`config.mk`:
```
export PLATFORM = asap7
export DESIGN_NAME = rr_tree_arb_lock_flat
export DESIGN_NICKNAME = d
export VERILOG_FILES = /design/src/rtl/rr_tree_arb_lock_if.sv /design/src/rtl/rr_tree_arb_lock.sv /design/src/flat_wrapper.sv
export SDC_FILE = /design/constraint.sdc
export NUM_CORES = 1
export LEC_CHECK = 0
export CORE_UTILIZATION = 30
export CORNER = WC
export DETAILED_ROUTE_END_ITERATION = 10
export DONT_BUFFER_PORTS = 1
export GPL_TIMING_DRIVEN = 0
export PLACE_DENSITY_LB_ADDON = 0.2
export REMOVE_ABC_BUFFERS = 1
export SYNTH_ARGS = -nofsm -noshare
export SYNTH_HDL_FRONTEND = slang
export SYNTH_SLANG_ARGS = --single-unit
```
`constraint.sdc`:
```
# times in ps, capacitances in fF
create_clock -name clk -period 550 [get_ports clk]
set_input_delay 110 -clock clk [delete_from_list [all_inputs] [get_ports clk]]
set_output_delay 110 -clock clk [all_outputs]
set_load 1 [all_outputs]
```
`src/rtl/rr_tree_arb_lock_if.sv`:
```
// Arbiter request/grant bundle.
// Purpose: groups the request, lock and grant signals of rr_tree_arb_lock.
// Signals:
//   req       [N-1:0]   request vector, one bit per requester
//   lock      [N-1:0]   holder asks to keep its grant
//   gnt       [N-1:0]   registered one-hot grant, or zero
//   gnt_valid           |gnt, registered
//   gnt_id    [IDW-1:0] index of the set gnt bit, 0 when idle
// Modports: master = requester side, slave = arbiter side.
interface rr_tree_arb_lock_if #(
    parameter int unsigned N = 8
);
    localparam int unsigned IDW = $clog2(N);

    logic [N-1:0]   req;
    logic [N-1:0]   lock;
    logic [N-1:0]   gnt;
    logic           gnt_valid;
    logic [IDW-1:0] gnt_id;

    modport master (
        output req,
        output lock,
        input  gnt,
        input  gnt_valid,
        input  gnt_id
    );

    modport slave (
        input  req,
        input  lock,
        output gnt,
        output gnt_valid,
        output gnt_id
    );
endinterface

```
`src/rtl/rr_tree_arb_lock.sv`:
```
// rr_tree_arb_lock: N-way round-robin arbiter with registered one-hot grant
// and per-requester burst lock.
// Ports:
//   clk  - rising-edge clock
//   rst  - synchronous active-high reset
//   bus  - rr_tree_arb_lock_if.slave (req, lock in; gnt, gnt_valid, gnt_id out)
// Parameters:
//   N        - requester count, power of two, 2..64
//   MAX_HOLD - longest locked burst in cycles, 1..255
// Optional feature: define RR_ARB_MAXHOLD_EN to force-release a locked holder
// after MAX_HOLD consecutive grant cycles. Without it lock holds indefinitely.
module rr_tree_arb_lock #(
    parameter int unsigned N        = 8,
    parameter int unsigned MAX_HOLD = 4
) (
    input logic             clk,
    input logic             rst,
    rr_tree_arb_lock_if.slave bus
);
    localparam int unsigned IDW = $clog2(N);

    // Elaboration-time parameter sanity.
    if (N < 2 || N > 64 || (N & (N - 1)) != 0) begin : g_bad_n
        $error("rr_tree_arb_lock: N must be a power of two in 2..64");
    end
    if (MAX_HOLD < 1 || MAX_HOLD > 255) begin : g_bad_hold
        $error("rr_tree_arb_lock: MAX_HOLD must be in 1..255");
    end

    logic [N-1:0]   gnt_q,       gnt_d;
    logic           gnt_valid_q, gnt_valid_d;
    logic [IDW-1:0] gnt_id_q,    gnt_id_d;
    logic [IDW-1:0] ptr_q,       ptr_d;
    logic [7:0]     hold_q,      hold_d;

    logic           keep_c;
    logic           hold_ok_c;
    logic           win_found_c;
    logic [IDW-1:0] win_idx_c;

`ifdef RR_ARB_MAXHOLD_EN
    localparam logic [7:0] HOLD_LIMIT = 8'(MAX_HOLD);
    assign hold_ok_c = (hold_q < HOLD_LIMIT);
`else
    assign hold_ok_c = 1'b1;
`endif

    // Current holder keeps the grant while it still requests and locks.
    assign keep_c = gnt_valid_q && bus.req[gnt_id_q] && bus.lock[gnt_id_q] && hold_ok_c;

    // First set request at or after ptr; IDW-bit add wraps modulo N.
    always_comb begin
        logic [IDW-1:0] cand;
        win_found_c = 1'b0;
        win_idx_c   = '0;
        cand        = '0;
        for (int unsigned k = 0; k < N; k++) begin
            cand = ptr_q + IDW'(k);
            if (!win_found_c && bus.req[cand]) begin
                win_found_c = 1'b1;
                win_idx_c   = cand;
            end
        end
    end

    // Next-state: keep the holder, grant a new winner, or go idle.
    always_comb begin
        gnt_d       = gnt_q;
        gnt_valid_d = gnt_valid_q;
        gnt_id_d    = gnt_id_q;
        ptr_d       = ptr_q;
        hold_d      = hold_q;
        if (keep_c) begin
            // Saturates so an unlimited lock never wraps the counter.
            hold_d = (hold_q == 8'hFF) ? hold_q : hold_q + 8'd1;
        end else if (win_found_c) begin
            gnt_d            = '0;
            gnt_d[win_idx_c] = 1'b1;
            gnt_valid_d      = 1'b1;
            gnt_id_d         = win_idx_c;
            // Winner becomes lowest priority for the next arbitration.
            ptr_d            = win_idx_c + IDW'(1);
            hold_d           = 8'd1;
        end else begin
            gnt_d       = '0;
            gnt_valid_d = 1'b0;
            gnt_id_d    = '0;
        end
    end

    // State registers.
    always_ff @(posedge clk) begin
        if (rst) begin
            gnt_q       <= '0;
            gnt_valid_q <= 1'b0;
            gnt_id_q    <= '0;
            ptr_q       <= '0;
            hold_q      <= '0;
        end else begin
            gnt_q       <= gnt_d;
            gnt_valid_q <= gnt_valid_d;
            gnt_id_q    <= gnt_id_d;
            ptr_q       <= ptr_d;
            hold_q      <= hold_d;
        end
    end

    assign bus.gnt       = gnt_q;
    assign bus.gnt_valid = gnt_valid_q;
    assign bus.gnt_id    = gnt_id_q;

endmodule
```
`src/flat_wrapper.sv`:
```
// flat-port wrapper written by rule: the top's interface ports become plain ports
module rr_tree_arb_lock_flat 
#(
    parameter int unsigned N        = 8,
    parameter int unsigned MAX_HOLD = 4
)
  (clk, rst, bus_req, bus_lock, bus_gnt, bus_gnt_valid, bus_gnt_id);
  rr_tree_arb_lock_if #(.N(N)) bus_i ();
  input logic clk;
  input logic rst;
  input wire logic [$bits(bus_i.req)-1:0] bus_req;
  input wire logic [$bits(bus_i.lock)-1:0] bus_lock;
  output wire logic [$bits(bus_i.gnt)-1:0] bus_gnt;
  output wire logic [$bits(bus_i.gnt_valid)-1:0] bus_gnt_valid;
  output wire logic [$bits(bus_i.gnt_id)-1:0] bus_gnt_id;
  assign bus_i.req = bus_req;
  assign bus_i.lock = bus_lock;
  assign bus_gnt = bus_i.gnt;
  assign bus_gnt_valid = bus_i.gnt_valid;
  assign bus_gnt_id = bus_i.gnt_id;
  rr_tree_arb_lock #(.N(N), .MAX_HOLD(MAX_HOLD)) u_core (.clk(clk), .rst(rst), .bus(bus_i));
endmodule
```
==> results.toml <==
[status]
status = "finished, violations left"
violations = "negative setup slack"

[detailed_routing]
routed_wl_um = 536
drtIter0Drc = 92
first_pass_iters = 3
postRouteAntennaNets = 0
vias = 1922
drc = 0
viasPerCell = 6.72
wl_per_cell_um = 1.87

[job]
drv.max_cap_violation_count = 0

[timing]
drv_slew = 0
setup_violations = 13
setup_slack_ps = -74.2
max_freq_mhz = 1600
fin_crit_sh_pct = 113
hold_ws_ps = 24.6
fin_crit_ps = 624
skew_ps = 5.75
hold_violations = 0
slew_headroom_pct = 72.2
rsz0062_at_grt = "yes"
worst_pin_slew_ps = 89.1

[die]
die-area_sq_um = 122
core_sq_um = 79.9
start_util_pct = 30.6
rows = 33
die_w_um = 11.0
ios = 30
fp.dieH_um = 11.0

[logic_synthesis]
synth.area.top_cells = "DFFHQNx1 (18%), OR3x1 (11%), OA211x2 (10%)"
ys_async_sr_fraction_pct = 0
ys_types = 34
ys.flop_type = "DFFHQNx1"
syn_inst = 216
ys_top_cells_by_count = "OR3x1 (30), INVx1 (24), OA211x2 (21)"
syn_area_per_cell_sq_um = 0.113
syn_area_sq_um = 24.4
synth_area_leader_cell = "DFFHQNx1"
synth_top_area_share_pct = 17.9
post-synth-top-count-cell = "OR3x1"
ys_warn_count = 1
ys_seq_area_share_pct = 17.9
synth-seq-cells = 15

[hold_path]
min_from = "rst"
min_path_cells = 1
min_to = "u_core.bus.gnt[7]"
hold_class = "in -> reg"

[clock_network]
cts_max_level = 1
cts_made_buffers = 3
root_buffer = "BUFx2"
clockBufferDepth = 2
cts.clk_slew.worst_paths_ps = 42
cts_tree = "built"
cts_sinks = 15
ctsHoldBuffers = 0
clk_latency_ps = 65

[critical_path]
critical_path_arrival_ps = 668
worstPathMaxFanout = 20
worstPathRequired_ps = 593
start_kind = "register"
critical_path_class = "reg -> reg"
r2r_end = "u_core.bus.gnt[1]"
r2r_slack_ps = -74
endpoint_kind = "register"
regToRegStartpoint = "u_core.ptr_q[1]"
rr_worst_depth = 10

[grt]
track_usage_pct = 5.34
overflow = 0
grt_pass1_vias = 1747
grt_first_pass_wirelength_um = 843
grt_max_degree = 21

[placement]
port_buffers = 0
dp_hpwl_um = 425
gp_congestion = 0.559

[final_layout]
area.growth.synth_to_final_pct = 11.9
drive_gt1_share_pct = 36.8
nets = 239
num_antenna_cells = 0
## cell families (layout without fill, tap and decap cells)
| family | count (synthesis) | count (layout) | synth area share, % |
|---|---|---|---|
| XOR/XNOR | 7 | 7 | 4.65 |
| buffers and inverters | 36 | 40 | 9.37 |
| flip-flops | 15 | 15 | 17.9 |
| AO/OA/AOI/OAI | 59 | 59 | 29.4 |
| AND/OR/NAND/NOR | 99 | 99 | 38.7 |
## repair_timing
| item | 4_1_cts | 5_1_grt |
|---|---|---|
| resized for setup | 11 | 1 |
| setup endpoints to repair | 15 | 14 |
| cloned | 0 | 0 |
| pin swaps | 4 | 1 |
| setup buffers | 7 | 3 |
## cell usage in the layout (no fill, tap or decap), drive strengths merged, types with 8 or more instances in the layout
| cell type | netlist | layout |
|---|---|---|
| OR3 | 30 | 30 |
| NAND2 | 20 | 20 |
| AND3 | 9 | 9 |
| AOI21 | 9 | 9 |
| DFFHQN | 15 | 15 |
| OA21 | 9 | 9 |
| AND2 | 14 | 14 |
| NOR3 | 8 | 8 |
| INV | 25 | 25 |
| OA211 | 21 | 21 |
| BUF | 11 | 15 |
## flip-flops by register name (all words and copies together), names as in the netlist
register	count
u_core.bus.gnt_id	3
u_core.ptr_q	3
u_core.bus.gnt	8
u_core.bus.gnt_valid	1
## worst max-delay path, stage by stage, from the launching register on
cell and delay (ps):
DFFHQNx2 112, BUFx16f 46, OR2x6 44, XNOR2x2 44, OR3x1 57, OA211x2 65
AO32x1 49, OA21x2 46, OR3x1 63, OR3x1 53, AOI21x1 19
## worst max-delay path by stage
stage                          from                end  slack (ps)  depth (start not counted)
global route        u_core.ptr_q[1]  u_core.bus.gnt[1]         -91                         10
floorplan           u_core.ptr_q[1]    u_core.ptr_q[2]        -179                          9
CTS                 u_core.ptr_q[1]  u_core.bus.gnt[1]         -76                         10
detailed placement  u_core.ptr_q[0]    u_core.ptr_q[2]        -176                          9
global placement    u_core.ptr_q[1]    u_core.ptr_q[2]        -240                          9
finish              u_core.ptr_q[1]  u_core.bus.gnt[1]         -74                         10
## area by class of cell
class                           count  area, sq um
Clock buffer                        4        0.292
Fill cell                         416         52.5
Inverter                           25         1.12
Multi-Input combinational cell    165         18.3
Sequential cell                    15         4.42
Tap cell                           66         1.92
Timing Repair Buffer               11         1.31
## routing by layer
layer  global-route usage (%)  share of wire (%)  routed length, um
M2                       12.5                 43                233
M3                       10.7                 48                255
M4                       1.61                6.5                 35
M5                       1.13                2.2                 12
M6                          0                  0                  0
M7                          0                  0                  0
## metrics by stage
stage          std cells  TNS, ps  setup slack (ps)  util [%]  instance area [sq um]
6_report             286     -716             -74.2      34.2                   27.4
5_1_grt              286     -956             -91.4      34.2                   27.4
2_1_floorplan        205    -2103              -179         -                   23.3
4_1_cts              283     -710             -75.5      33.8                   27.0
3_3_place_gp         271    -3041              -240      31.5                   25.2
3_5_place_dp         272    -2065              -176      31.8                   25.4
Power is left out: the tool's default activity adds up to more than one toggle a clock period on the data nets, which glitch-free logic cannot reach.
